--- src/rtl/mem_arb_pkg.sv ---
// mem_arb_pkg: shared types and constants for the memory bus arbiter.
//   arb_state_t : sequencer states (IDLE, DATA, FETCH, STEP, HALT)
//   ADDR_W      : bus/core address width
//   DATA_W      : bus/core data width
//   BE_W        : byte-enable width
//   BE_WORD     : full-word byte-enable used for instruction fetches
package mem_arb_pkg;

    localparam int ADDR_W = 32;
    localparam int DATA_W = 32;
    localparam int BE_W   = 4;

    localparam logic [BE_W-1:0] BE_WORD = 4'hF;

    typedef enum logic [2:0] {
        IDLE  = 3'd0,
        DATA  = 3'd1,
        FETCH = 3'd2,
        STEP  = 3'd3,
        HALT  = 3'd4
    } arb_state_t;

    // A data phase is needed whenever the core asks for a load or a store.
    function automatic logic is_data_req(input logic rd, input logic wr);
        return rd | wr;
    endfunction

endpackage

--- src/rtl/arb_wait_timer.sv ---
// arb_wait_timer: counts consecutive stalled cycles of one bus transaction.
//   clk       in  : clock
//   reset     in  : synchronous active-high reset
//   clear     in  : restart the count (new transaction starts)
//   count_en  in  : this cycle is a stalled strobe cycle (waitrequest & strobe)
//   expired   out : this stalled cycle is the TIMEOUT_CYCLES-th in a row
module arb_wait_timer #(
    parameter int TIMEOUT_CYCLES = 255,
    parameter int CNT_W          = 8
) (
    input  logic clk,
    input  logic reset,
    input  logic clear,
    input  logic count_en,
    output logic expired
);

    // Count value held during the last permitted stalled cycle.
    localparam logic [CNT_W-1:0] LAST = CNT_W'(TIMEOUT_CYCLES - 1);

    logic [CNT_W-1:0] count;

    // Stall counter: clear wins over increment.
    always_ff @(posedge clk) begin
        if (reset) begin
            count <= '0;
        end else if (clear) begin
            count <= '0;
        end else if (count_en) begin
            count <= count + CNT_W'(1);
        end else begin
            count <= count;
        end
    end

    // Flag raised combinationally so the FSM leaves on the same edge that
    // would otherwise have counted the TIMEOUT_CYCLES-th stall.
    always_comb begin
        expired = count_en & (count == LAST);
    end

endmodule

--- src/rtl/mem_bus_arbiter.sv ---
// mem_bus_arbiter: lets a single-cycle Harvard core share one word-addressed
// Avalon-style bus with wait-states. Each step: optional data access, one
// instruction fetch, then a single-cycle core clock enable.
//   clk, reset             : clock, synchronous active-high reset
//   enable, cpu_active     : run gates, only honoured in IDLE
//   cpu_instr_address      : fetch address
//   cpu_data_*             : data address/read/write/store data
//   cpu_byte_enable        : data byte lanes
//   cpu_clk_enable     out : one-cycle step pulse to the core
//   cpu_instr_readdata out : registered fetched word
//   cpu_data_readdata  out : registered load word
//   bus_*              out : registered bus request (address/strobes/data/lanes)
//   bus_waitrequest, bus_readdata in : slave response
//   bus_error          out : sticky transaction-timeout flag
module mem_bus_arbiter
    import mem_arb_pkg::*;
#(
    parameter int TIMEOUT_CYCLES = 255,
    parameter int CNT_W          = 8
) (
    input  logic              clk,
    input  logic              reset,
    input  logic              enable,
    input  logic              cpu_active,
    input  logic [ADDR_W-1:0] cpu_instr_address,
    input  logic [ADDR_W-1:0] cpu_data_address,
    input  logic              cpu_data_read,
    input  logic              cpu_data_write,
    input  logic [DATA_W-1:0] cpu_data_writedata,
    input  logic [BE_W-1:0]   cpu_byte_enable,
    output logic              cpu_clk_enable,
    output logic [DATA_W-1:0] cpu_instr_readdata,
    output logic [DATA_W-1:0] cpu_data_readdata,
    output logic [ADDR_W-1:0] bus_address,
    output logic              bus_read,
    output logic              bus_write,
    output logic [DATA_W-1:0] bus_writedata,
    output logic [BE_W-1:0]   bus_byteenable,
    input  logic              bus_waitrequest,
    input  logic [DATA_W-1:0] bus_readdata,
    output logic              bus_error
);

    arb_state_t state;
    arb_state_t next_state;

    logic start_data;
    logic start_fetch;
    logic cap_data;
    logic cap_instr;
    logic step_next;
    logic err_set;
    logic read_next;
    logic write_next;
    logic timer_clear;
    logic count_en;
    logic expired;

    // Timer restarts whenever a new transaction is latched.
    always_comb begin
        timer_clear = start_data | start_fetch;
        count_en    = bus_waitrequest & (bus_read | bus_write);
    end

    arb_wait_timer #(
        .TIMEOUT_CYCLES (TIMEOUT_CYCLES),
        .CNT_W          (CNT_W)
    ) u_wait_timer (
        .clk      (clk),
        .reset    (reset),
        .clear    (timer_clear),
        .count_en (count_en),
        .expired  (expired)
    );

    // FSM state register.
    always_ff @(posedge clk) begin
        if (reset) begin
            state <= IDLE;
        end else begin
            state <= next_state;
        end
    end

    // Next-state logic and next values of the registered strobes/controls.
    always_comb begin
        next_state  = state;
        start_data  = 1'b0;
        start_fetch = 1'b0;
        cap_data    = 1'b0;
        cap_instr   = 1'b0;
        step_next   = 1'b0;
        err_set     = 1'b0;
        read_next   = 1'b0;
        write_next  = 1'b0;
        case (state)
            IDLE: begin
                if (enable && cpu_active) begin
                    if (is_data_req(cpu_data_read, cpu_data_write)) begin
                        next_state = DATA;
                        start_data = 1'b1;
                        // A simultaneous read+write request is served as a write.
                        write_next = cpu_data_write;
                        read_next  = ~cpu_data_write;
                    end else begin
                        next_state  = FETCH;
                        start_fetch = 1'b1;
                        read_next   = 1'b1;
                    end
                end else begin
                    next_state = IDLE;
                end
            end
            DATA: begin
                if (expired) begin
                    next_state = HALT;
                    err_set    = 1'b1;
                end else if (!bus_waitrequest) begin
                    // Data phase done: the fetch read is issued on the same edge.
                    next_state  = FETCH;
                    start_fetch = 1'b1;
                    cap_data    = bus_read;
                    read_next   = 1'b1;
                end else begin
                    read_next  = bus_read;
                    write_next = bus_write;
                end
            end
            FETCH: begin
                if (expired) begin
                    next_state = HALT;
                    err_set    = 1'b1;
                end else if (!bus_waitrequest) begin
                    next_state = STEP;
                    cap_instr  = 1'b1;
                    step_next  = 1'b1;
                end else begin
                    read_next = 1'b1;
                end
            end
            STEP: begin
                next_state = IDLE;
            end
            HALT: begin
                next_state = HALT;
            end
            default: begin
                next_state = IDLE;
            end
        endcase
    end

    // Registered bus request, core step pulse, readdata and error flag.
    always_ff @(posedge clk) begin
        if (reset) begin
            bus_read           <= 1'b0;
            bus_write          <= 1'b0;
            bus_address        <= '0;
            bus_writedata      <= '0;
            bus_byteenable     <= '0;
            cpu_clk_enable     <= 1'b0;
            cpu_instr_readdata <= '0;
            cpu_data_readdata  <= '0;
            bus_error          <= 1'b0;
        end else begin
            bus_read       <= read_next;
            bus_write      <= write_next;
            cpu_clk_enable <= step_next;
            bus_error      <= bus_error | err_set;
            if (start_data) begin
                bus_address    <= cpu_data_address;
                bus_byteenable <= cpu_byte_enable;
                bus_writedata  <= cpu_data_writedata;
            end else if (start_fetch) begin
                bus_address    <= cpu_instr_address;
                bus_byteenable <= BE_WORD;
            end
            if (cap_data) begin
                cpu_data_readdata <= bus_readdata;
            end
            if (cap_instr) begin
                cpu_instr_readdata <= bus_readdata;
            end
        end
    end

endmodule

--- config.mk ---
export PLATFORM = ihp-sg13g2
export DESIGN_NAME = mem_bus_arbiter
export DESIGN_NICKNAME = d
export VERILOG_FILES = /design/src/rtl/mem_arb_pkg.sv /design/src/rtl/arb_wait_timer.sv /design/src/rtl/mem_bus_arbiter.sv
export SDC_FILE = /design/constraint.sdc
export NUM_CORES = 1
export LEC_CHECK = 0
export BUFFER_PORTS_ARGS = -buffer_cell sg13g2_buf_2
export CORE_MARGIN = 20
export CORE_UTILIZATION = 30
export DETAILED_ROUTE_END_ITERATION = 8
export PLACE_DENSITY = 0.5
export SLEW_MARGIN = 20
export SYNTH_ARGS = -nofsm -noshare
export SYNTH_HDL_FRONTEND = slang
export SYNTH_SLANG_ARGS = --single-unit
--- constraint.sdc ---
create_clock -name clk -period 2.41 [get_ports clk]
set_clock_uncertainty 0.05 [all_clocks]
set_input_delay 0.1205 -clock clk [delete_from_list [all_inputs] [get_ports clk]]
set_output_delay 0.1205 -clock clk [all_outputs]
set_load 0.01 [all_outputs]
## After elaboration in Yosys (flattened, before gate mapping)

Index checks and enable logic that the tools add are counted.

| storage, ports and cells | value |
|---|---|
| bits of input ports | 139 |
| output and inout port bits | 136 |
| register bits after elaboration | 147 |

| cells by class | value |
|---|---|
| equal/unequal tests | 6 |
| reductions and logical operators | 6 |
| add/subtract/negate cells | 1 |
| bitwise logic cells | 7 |
| muxes and demuxes | 37 |

Operator list:

| kind | count |
|---|---|
| $mux 32 | 2 |
| $mux 1 | 23 |
| $mux 3 | 5 |
| $pmux 3 s4 | 1 |
| $add 8x1->8 const B | 1 |
| $eq 8x8->1 const B | 1 |
| $mux 4 | 2 |
| $ne 3x3->1 const B | 2 |
| $or 1x1->1 | 4 |
| $pmux 1 s2 | 2 |
| $reduce_or 2->1 | 2 |
| $eq 3x1->1 const B | 1 |
| $eq 3x2->1 const B | 1 |
| $eq 3x3->1 const B | 1 |
| $logic_not 3->1 | 1 |
| $pmux 1 s3 | 1 |
| $and 1x1->1 | 2 |
| $mux 2 | 1 |
| $reduce_and 2->1 | 1 |
| $reduce_bool 2->1 | 1 |
| $logic_and 1x1->1 | 1 |
| $not 1->1 | 1 |

## Depth between registers and ports, before layout

Gate-level depths: netlist of run 1.

| logic depth | value |
|---|---|
| depth in word-level cells | 7 |
| gate-level depth with buffers | 9 |
| gate-level depth less buffers | 4 |

## Modules after synthesis

From an unflattened synthesis of run 1, not the netlist that was laid out.

| unflattened totals | value |
|---|---|
| cell total of the unflattened synthesis | 754 |
| area total of the unflattened synthesis | 12738.8 µm² |

By module, submodules not included:

| module | times used | cells each | area each (µm²) |
|---|---|---|---|
| mem_bus_arbiter | 1 | 710 | 11982.2 |
| arb_wait_timer | 1 | 44 | 756.6 |

## Least setup slack after synthesis of run 1

OpenSTA, ideal clock, no wires.

| path | value |
|---|---|
| path type | reg2reg |
| start point | register state[2] |
| end point | register bus_writedata[10] |
| required time | 2234 ps |
| path slack | 1328 ps |
| arrival time | 907 ps |
| cell stages (with the launch flop) | 10 |
| path through | dfrbpq_1 > buf_4 > or2_1 > buf_2 > or3_1 > buf_4 > buf_8 > buf_8 > nand2_1 > a21oi_1 |

| on the way | value |
|---|---|
| word-level cells in the longest chain between the ends | 2 |

RTL lines:

| item | line | source |
|---|---|---|
| start, declared | mem_bus_arbiter.sv:44 | `arb_state_t state;` |
| start signal, assigned | mem_bus_arbiter.sv:81 | `state <= next_state;` |
| $logic_not 3->1 | mem_bus_arbiter.sv:96 | `case (state)` |
| $mux 1 | mem_bus_arbiter.sv:96 |  |
| end signal, assigned | mem_bus_arbiter.sv:173 | `bus_writedata <= cpu_data_writedata;` |
| end, declared | mem_bus_arbiter.sv:37 | `output logic [DATA_W-1:0] bus_writedata,` |

Every way passes these cells.
A chain may end at the register's enable or synchronous reset.

## Worst setup path in the final report of run 1

| path | value |
|---|---|
| start point | register state[0] |
| end point | register bus_address[26] |

| on the way | value |
|---|---|
| word-level cells in the longest chain between the ends | 3 |

RTL lines:

| item | line | source |
|---|---|---|
| $eq 3x1->1 / $logic_not 3->1 (equally long branches) | mem_bus_arbiter.sv:96 |  |
| $pmux 1 s2 / $mux 1 (equally long branches) | mem_bus_arbiter.sv:96 |  |
| $reduce_bool 2->1 (no line) / $mux 32 (equally long branches) | n/a |  |
| end signal, assigned | mem_bus_arbiter.sv:171 | `bus_address <= cpu_data_address;` |
| end signal, assigned | mem_bus_arbiter.sv:175 | `bus_address <= cpu_instr_address;` |
| end, declared | mem_bus_arbiter.sv:34 | `output logic [ADDR_W-1:0] bus_address,` |

Parallel ways exist; a longest one is shown, timed or not.

==> impl_metrics.yaml, run 1 <==
cts:
  cts_root_buf: "buf_8"
  clk_pin_slew_ns: 0.03
  cts_buffers: 49
  insertion_delay_ns: 0.37
  clockBufferDepth: 3
  cts_setup_buffers: 0
  cts_tree: "done"
  clock_sinks: 147
  cts_max_level: 5
cells_and_area:
  diodes: 0
  area_growth_pct: 58.1
  drive_above_1_share_pct: 24.8
  final_nets: 1469
  fill_cells: 2342
  stdcell_count: 1341
  final_util_pct: 48.8
  final_area_mm2: 0.0193
placed_design:
  postPlaceCellArea_mm2: 0.0155
  gp_congestion: 0.616
  dp.cells: 1144
  port_buffers: 274
  hpwl_um: 26000
critical_path:
  crit_top_cell: "buf_1"
  worstPathCellList: "nand3b_1 > nor3_2 > buf_1 > buf_1 > nand2_1 > a21oi_1 > dlygate4sd3_1"
  worstPathArrival_ns: 2.16
  worstPathRequired_ns: 2.60
  cp-start-kind: "register"
  max_stage_delay_ns: 0.40
  cp-end-kind: "register"
  worstSetupPathType: "register to register"
  cp_slowest_cell: "dlygate4sd3_1"
  worst-path-max-fanout: 8
synth:
  yosys_warnings: 1
  synth_top_area_share_pct: 59.1
  seq_area_frac_synth_pct: 59.1
  synth_top_flop_cell: "dfrbpq_1"
  syn-cell-area_mm2: 0.0122
  post-synth-top-area-cell: "dfrbpq_1"
  syn_area_per_cell_um2: 17.2
  ys_top_cells_by_area: "dfrbpq_1 (59%), nand2_1 (14%), a21oi_1 (12%), o21ai_1 (3.1%), buf_4 (2.5%)"
  ys_types: 32
  netlist_top_cells_count: "nand2_1 (229), a21oi_1 (165), dfrbpq_1 (147)"
  synth_most_common_cell: "nand2_1"
  syn_inst: 711
  synth-seq-cells: 147
die:
  initial_core_util_pct: 30.8
  core_mm2: 0.0395
  fp.dieW_um: 242
  die_h_um: 242
  pin_count: 275
  die-area_mm2: 0.0584
  rows: 52
  tapcell.inserted: 0
sta:
  drv_slew: 0
  slew_headroom_pct: 82.9
  fin_tns_setup_ns: 0
  max_freq_mhz: 508
  holdWs_ns: 0.0329
  post-route-period-util_pct: 81.7
  rsz0062_at_grt: "false"
  finalHoldViolCount: 0
  worst_pin_slew_ns: 0.429
  period_minus_slack_ns: 1.97
  drv_fanout: 1
  setup_viol: 0
routing:
  drtPass1Iterations: 4
  drc: 0
  wl_per_cell_um: 25.3
  ant_nets: 0
  vias_per_cell: 4.88
  vias: 6548
  routed_wirelength_um: 33900
  drt_iter0_drc: 219
power:
  p_leak_nw: 1400
  powerDensity_mw_per_mm2: 361
  worst_ir_drop_vdd_mv: 16.9
global_routing:
  grt-ovfl-total: 0
  grt_pass1_vias: 7326
  grt_max_degree: 17
  track_usage_pct: 7.66
  grt_pass1_wl_um: 50700
  antenna_found_initial: 0
outcome:
  outcome: "finished, violations left"
  failed_checks: "fanout limit"
run:
  maxCapViolCount: 0
hold_path:
  hold_path.class: "input port to register"
==> sequential cells by signal, indices dropped and copies added, names as in the netlist <==
register / flops
bus_address: 32
bus_writedata: 32
cpu_data_readdata: 32
cpu_instr_readdata: 32
u_wait_timer.count: 8
bus_byteenable: 4
state: 3
bus_error: 1
bus_read: 1
bus_write: 1
cpu_clk_enable: 1
==> layout by cell type, fill, tap and decap left out, types with 2 or more instances in the layout <==
master / count
o21ai_1: 41
or3_1: 2
nor3_1: 4
or4_1: 2
nand3b_1: 3
inv_1: 24
a21oi_1: 165
nor2b_1: 2
tiehi: 147
a21oi_2: 4
nand2b_1: 5
xnor2_1: 8
dlygate4sd3_1: 135
dfrbpq_1: 147
nor4_1: 3
nand3_1: 2
buf_1: 69
nor2_1: 15
buf_8: 33
buf_16: 16
nand2_1: 229
buf_2: 276
==> critical path, delay by kind of cell (launching register included) <==
kind	cells	cell delay [ns]
AOI/OAI and AO/OA	1	0.09
buffers and inverters	3	0.86
DFF	1	0.22
and+or+nand+nor	3	0.63
==> where the power goes <==
part | internal [mW] | switching (mW)
registers | 3.44 | 0.0386
clock network | 1.98 | 0.907
logic | 0.316 | 0.277
total | 5.74 | 1.22
==> area by class of cell <==
type	instances	area, um2	area share, %
Inverter	11	59.9	0.311
Clock buffer	49	1500	7.80
Multi-Input combinational cell	494	4170	21.6
Timing Repair Buffer	480	5210	27.0
Sequential cell	147	7200	37.4
Clock inverter	13	70.8	0.367
Tie cell	147	1070	5.53
==> through the flow <==
stage / setup WS (ns) / power [mW]
after floorplan: 1.33 / 3.73
after detailed placement: 0.838 / 3.93
after CTS: 0.470 / 7.01
after global routing: 0.270 / 7.20
after global placement: 0.901 / 3.93
final: 0.441 / 6.96
==> cell families (layout without fill, tap and decap cells) <==
| kind of cell | Yosys count | count (layout) | share of synthesized area [%] |
|---|---|---|---|
| AO/OA/AOI/OAI | 212 | 212 | 16.0 |
| XOR/XNOR | 8 | 8 | 0.952 |
| AND/OR/NAND/NOR | 274 | 274 | 17.2 |
| other | 1 | 147 | 0.0595 |
| buffers and inverters | 69 | 553 | 6.73 |
| flip-flops | 147 | 147 | 59.1 |
==> repair_timing <==
| item | in CTS | in global routing |
|---|---|---|
| resized for setup | 0 | 0 |
| hold endpoints to repair | 136 | 0 |
| hold buffers | 135 | 0 |
==> worst paths after layout <==
kind	end	start	cells past startpoint	slack, ns
worst min register to register	bus_byteenable[3]	bus_byteenable[3]	2	0.24
worst max-delay path	bus_address[26]	state[0]	7	0.44
worst max register to register	bus_address[26]	state[0]	7	0.44
worst min-delay path	bus_address[30]	cpu_data_address[30]	4	0.03
==> metal layers <==
| layer | GRT usage, % | vias to the layer above | part of all wire (%) | routed length (um) |
|---|---|---|---|---|
| Metal5 | 0 | - | 0 | 0 |
| Metal2 | 17.0 | 2926 | 49 | 16600 |
| Metal3 | 13.9 | 39 | 51 | 17200 |
| Metal4 | 0 | 0 | 0.47 | 158 |
| Metal1 | - | 3583 | - | - |
Note: power is estimated with default switching activity, not from simulation.
==> inputs of run 2 (changes only) <==
==> constraint.sdc (replaced) <==
create_clock -name clk -period 1.9 [get_ports clk]
set_clock_uncertainty 0.05 [all_clocks]
set_input_delay 0.095 -clock clk [delete_from_list [all_inputs] [get_ports clk]]
set_output_delay 0.095 -clock clk [all_outputs]
set_load 0.01 [all_outputs]
==> impl_metrics.yaml, run 2 (synthesis results as in run 1) <==
sta:
  worst_pin_slew_ns: 0.451
  fin_ws_ns: 0.171
  holdWs_ns: 0.147
  rsz0062_at_grt: "false"
  slew_headroom_pct: 82.0
  setup_viol: 0
  finalHoldViolCount: 0
  fin_tns_setup_ns: 0
  drv_slew: 0
  period_minus_slack_ns: 1.73
  post-route-period-util_pct: 91.0
  drv_fanout: 1
  max_freq_mhz: 578
cells_and_area:
  final_cell_mix: "buf_2 (283), nand2_1 (229), a21oi_1 (165)"
  final_nets: 1490
  diodes: 0
  fill_cells: 2315
  final_area_mm2: 0.0195
  final_common_cell: "buf_2"
  final_util_pct: 49.4
  area_growth_pct: 60.3
  drive_above_1_share_pct: 25.3
  stdcell_count: 1362
die:
  tapcell.inserted: 0
  pin_count: 275
  initial_core_util_pct: 30.8
  rows: 52
  die-area_mm2: 0.0584
  fp.dieW_um: 242
  core_mm2: 0.0395
  die_h_um: 242
global_routing:
  grt_max_degree: 17
  grt-ovfl-total: 0
  grt_pass1_wl_um: 51300
  track_usage_pct: 7.74
  grt_pass1_vias: 7323
  antenna_found_initial: 0
routing:
  vias: 6550
  ant_nets: 0
  drtPass1Iterations: 4
  wl_per_cell_um: 25.1
  vias_per_cell: 4.81
  drt_iter0_drc: 261
  routed_wirelength_um: 34100
  drc: 0
placed_design:
  place_ws_ns: 0.271
  dp.cells: 1160
  postPlaceCellArea_mm2: 0.0157
  gp_congestion: 0.629
  port_buffers: 274
  hpwl_um: 26300
cts:
  cts_buffers: 49
  cts_tree: "done"
  insertion_delay_ns: 0.37
  cts_max_level: 5
  clk_pin_slew_ns: 0.03
  clockBufferDepth: 3
  cts_root_buf: "buf_8"
  clock_sinks: 147
critical_path:
  worstPathRequired_ns: 2.10
  cp-start-kind: "register"
  worstPathArrival_ns: 1.93
  worst-path-max-fanout: 7
  cp-end-kind: "register"
  worstSetupPathType: "register to register"
power:
  worst_ir_drop_vdd_mv: 10.3
  powerDensity_mw_per_mm2: 451
  p_leak_nw: 1390
  power_mw: 8.82
run:
  maxCapViolCount: 0
outcome:
  failed_checks: "fanout limit"
  outcome: "finished, violations left"
hold_path:
  hold_path.class: "input port to register"
[run 2: layout make-up]
type	instances	area (um2)	share of cell area, %
clock buffer	49	1500	7.70
tie	147	1070	5.46
timing repair buffer	501	5470	28.0
multi-input combinational	494	4170	21.3
sequential	147	7200	36.8
inverter	11	59.9	0.306
clock inverter	13	70.8	0.362
[run 2: per-layer routing]
layer | global-route usage (%) | wire length (um) | vias up
Metal5 | 0 | 0 | -
Metal1 | - | - | 3621
Metal4 | 0 | 111 | 0
Metal3 | 14.1 | 17600 | 29
Metal2 | 17.2 | 16400 | 2900
[run 2: path summary, 6_finish.rpt]
path / from / endpoint / slack [ns] / depth (start not counted)
min reg2reg: bus_error / bus_error / 0.24 / 2
min: enable / bus_address[30] / 0.15 / 5
max reg2reg: state[0] / bus_address[21] / 0.17 / 8
max: state[0] / bus_address[21] / 0.17 / 8
[run 2: critical path: stages (launching register included)]
cell and delay (ns):
dfrbpq_1 0.24, nand3b_1 0.11, buf_4 0.11, a21o_1 0.21
buf_1 0.17, buf_1 0.17, a21oi_1 0.06, a21oi_1 0.10
dlygate4sd3_1 0.39
[run 2: power by group]
group	internal, mW	switching, mW	total, mW
combinational	0.419	0.359	0.777
sequential	4.36	0.0494	4.41
clock	2.52	1.12	3.64
[run 2: what timing repair did]
item,in CTS,in global routing
gates resized for setup,0,1
setup endpoints to repair,0,28
setup buffers,0,2
hold endpoints to repair,137,3
hold buffers,136,2
==> inputs of run 3 (changes only) <==
--- a/config.mk
+++ b/config.mk
@@ -8,6 +8,7 @@
 export BUFFER_PORTS_ARGS = -buffer_cell sg13g2_buf_2
 export CORE_MARGIN = 20
 export CORE_UTILIZATION = 30
+export CTS_BUF_LIST = sg13g2_buf_16
 export DETAILED_ROUTE_END_ITERATION = 8
 export PLACE_DENSITY = 0.5
 export SLEW_MARGIN = 20
==> impl_metrics.yaml, run 3 (synthesis results as in run 1) <==
power:
  p_leak_nw: 1370
  powerDensity_mw_per_mm2: 508
  power_mw: 10.3
  worst_ir_drop_vdd_mv: 11.5
sta:
  rsz0062_at_grt: "false"
  period_minus_slack_ns: 1.75
  post-route-period-util_pct: 91.9
  holdWs_ns: 0.0609
  fin_tns_setup_ns: 0
  fin_ws_ns: 0.154
  drv_fanout: 1
  drv_slew: 0
  max_freq_mhz: 573
  finalHoldViolCount: 0
  setup_viol: 0
  slew_headroom_pct: 82.4
  worst_pin_slew_ns: 0.442
die:
  pin_count: 275
  tapcell.inserted: 0
  core_mm2: 0.0395
  rows: 52
  initial_core_util_pct: 30.8
  die_h_um: 242
  die-area_mm2: 0.0584
  fp.dieW_um: 242
cts:
  clock_sinks: 147
  clockBufferDepth: 3
  cts_root_buf: "buf_16"
  cts_tree: "done"
  clk_pin_slew_ns: 0.02
  cts_buffers: 49
  insertion_delay_ns: 0.29
  cts_max_level: 5
placed_design:
  gp_congestion: 0.629
  port_buffers: 274
  hpwl_um: 26300
  place_ws_ns: 0.271
  dp.cells: 1160
outcome:
  failed_checks: "fanout limit"
  outcome: "finished, violations left"
global_routing:
  grt_pass1_vias: 7312
  grt-ovfl-total: 0
  track_usage_pct: 7.75
  grt_pass1_wl_um: 51400
  antenna_found_initial: 0
  grt_max_degree: 17
cells_and_area:
  final_nets: 1486
  area_growth_pct: 65.6
  multiInputGateArea_mm2: 0.00417
  final_common_cell: "buf_2"
  stdcell_count: 1358
  drive_above_1_share_pct: 25.4
  final_cell_mix: "buf_2 (283), nand2_1 (229), a21oi_1 (165)"
  register_area_mm2: 0.00720
  fill_cells: 2257
  diodes: 0
routing:
  ant_nets: 0
  drtPass1Iterations: 4
  vias: 6557
  drc: 0
  routed_wirelength_um: 34200
  wl_per_cell_um: 25.2
  vias_per_cell: 4.83
  drt_iter0_drc: 253
hold_path:
  hold_path.class: "input port to register"
critical_path:
  worstPathArrival_ns: 1.86
  cp-end-kind: "register"
  worstSetupPathType: "register to register"
  worst-path-max-fanout: 8
  cp-start-kind: "register"
  worstPathRequired_ns: 2.01
run:
  maxCapViolCount: 0
[run 3: per-layer routing]
layer / global-route usage (%) / up-vias / routed length [um]
Metal5: 0 / - / 0
Metal3: 14.2 / 43 / 17700
Metal1: - / 3614 / -
Metal4: 0 / 0 / 240
Metal2: 17.0 / 2900 / 16300
[run 3: power by group]
part           total (mW)  switching [mW]  internal (mW)
clock                5.08            1.33           3.75
sequential           4.42          0.0493           4.37
combinational       0.771           0.358          0.413
total                10.3            1.73           8.53
[run 3: path summary, 6_finish.rpt]
path,start,to,slack [ns],cells after the start
worst min register to register,bus_error,bus_error,0.23,2
worst max register to register,state[0],bus_address[12],0.15,8
worst min-delay path,bus_waitrequest,state[1],0.06,4
worst max-delay path,state[0],bus_address[12],0.15,8
[run 3: stage by stage]
step,cell area (um2),utilization [%]
floorplan,13300,-
global placement,15700,39.6
CTS,20200,51.0
finish,20200,51.1
detailed placement,15700,39.7
global route,20200,51.1
[run 3: area by class of cell]
cell class / count / area share, %
inverters: 11 / 0.296
clock buffers: 49 / 11.0
tie cells: 147 / 5.28
flip-flops and latches: 147 / 35.7
multi-input cells: 494 / 20.6
clock inverters: 13 / 0.350
repair buffers: 497 / 26.8
[run 3: timing repair]
action	CTS	global route
endpoints found under the setup margin	0	27
hold buffers	134	0
setup buffers	0	2
endpoints found under the hold margin	135	0
resized for setup	0	1
[run 3: critical path: stages (launching register included)]
cell and delay (ns):
dfrbpq_1 0.22, nand3b_1 0.14, buf_4 0.11, or3_2 0.25
buf_8 0.12, buf_1 0.14, a21oi_1 0.13, a21oi_1 0.08
dlygate4sd3_1 0.38
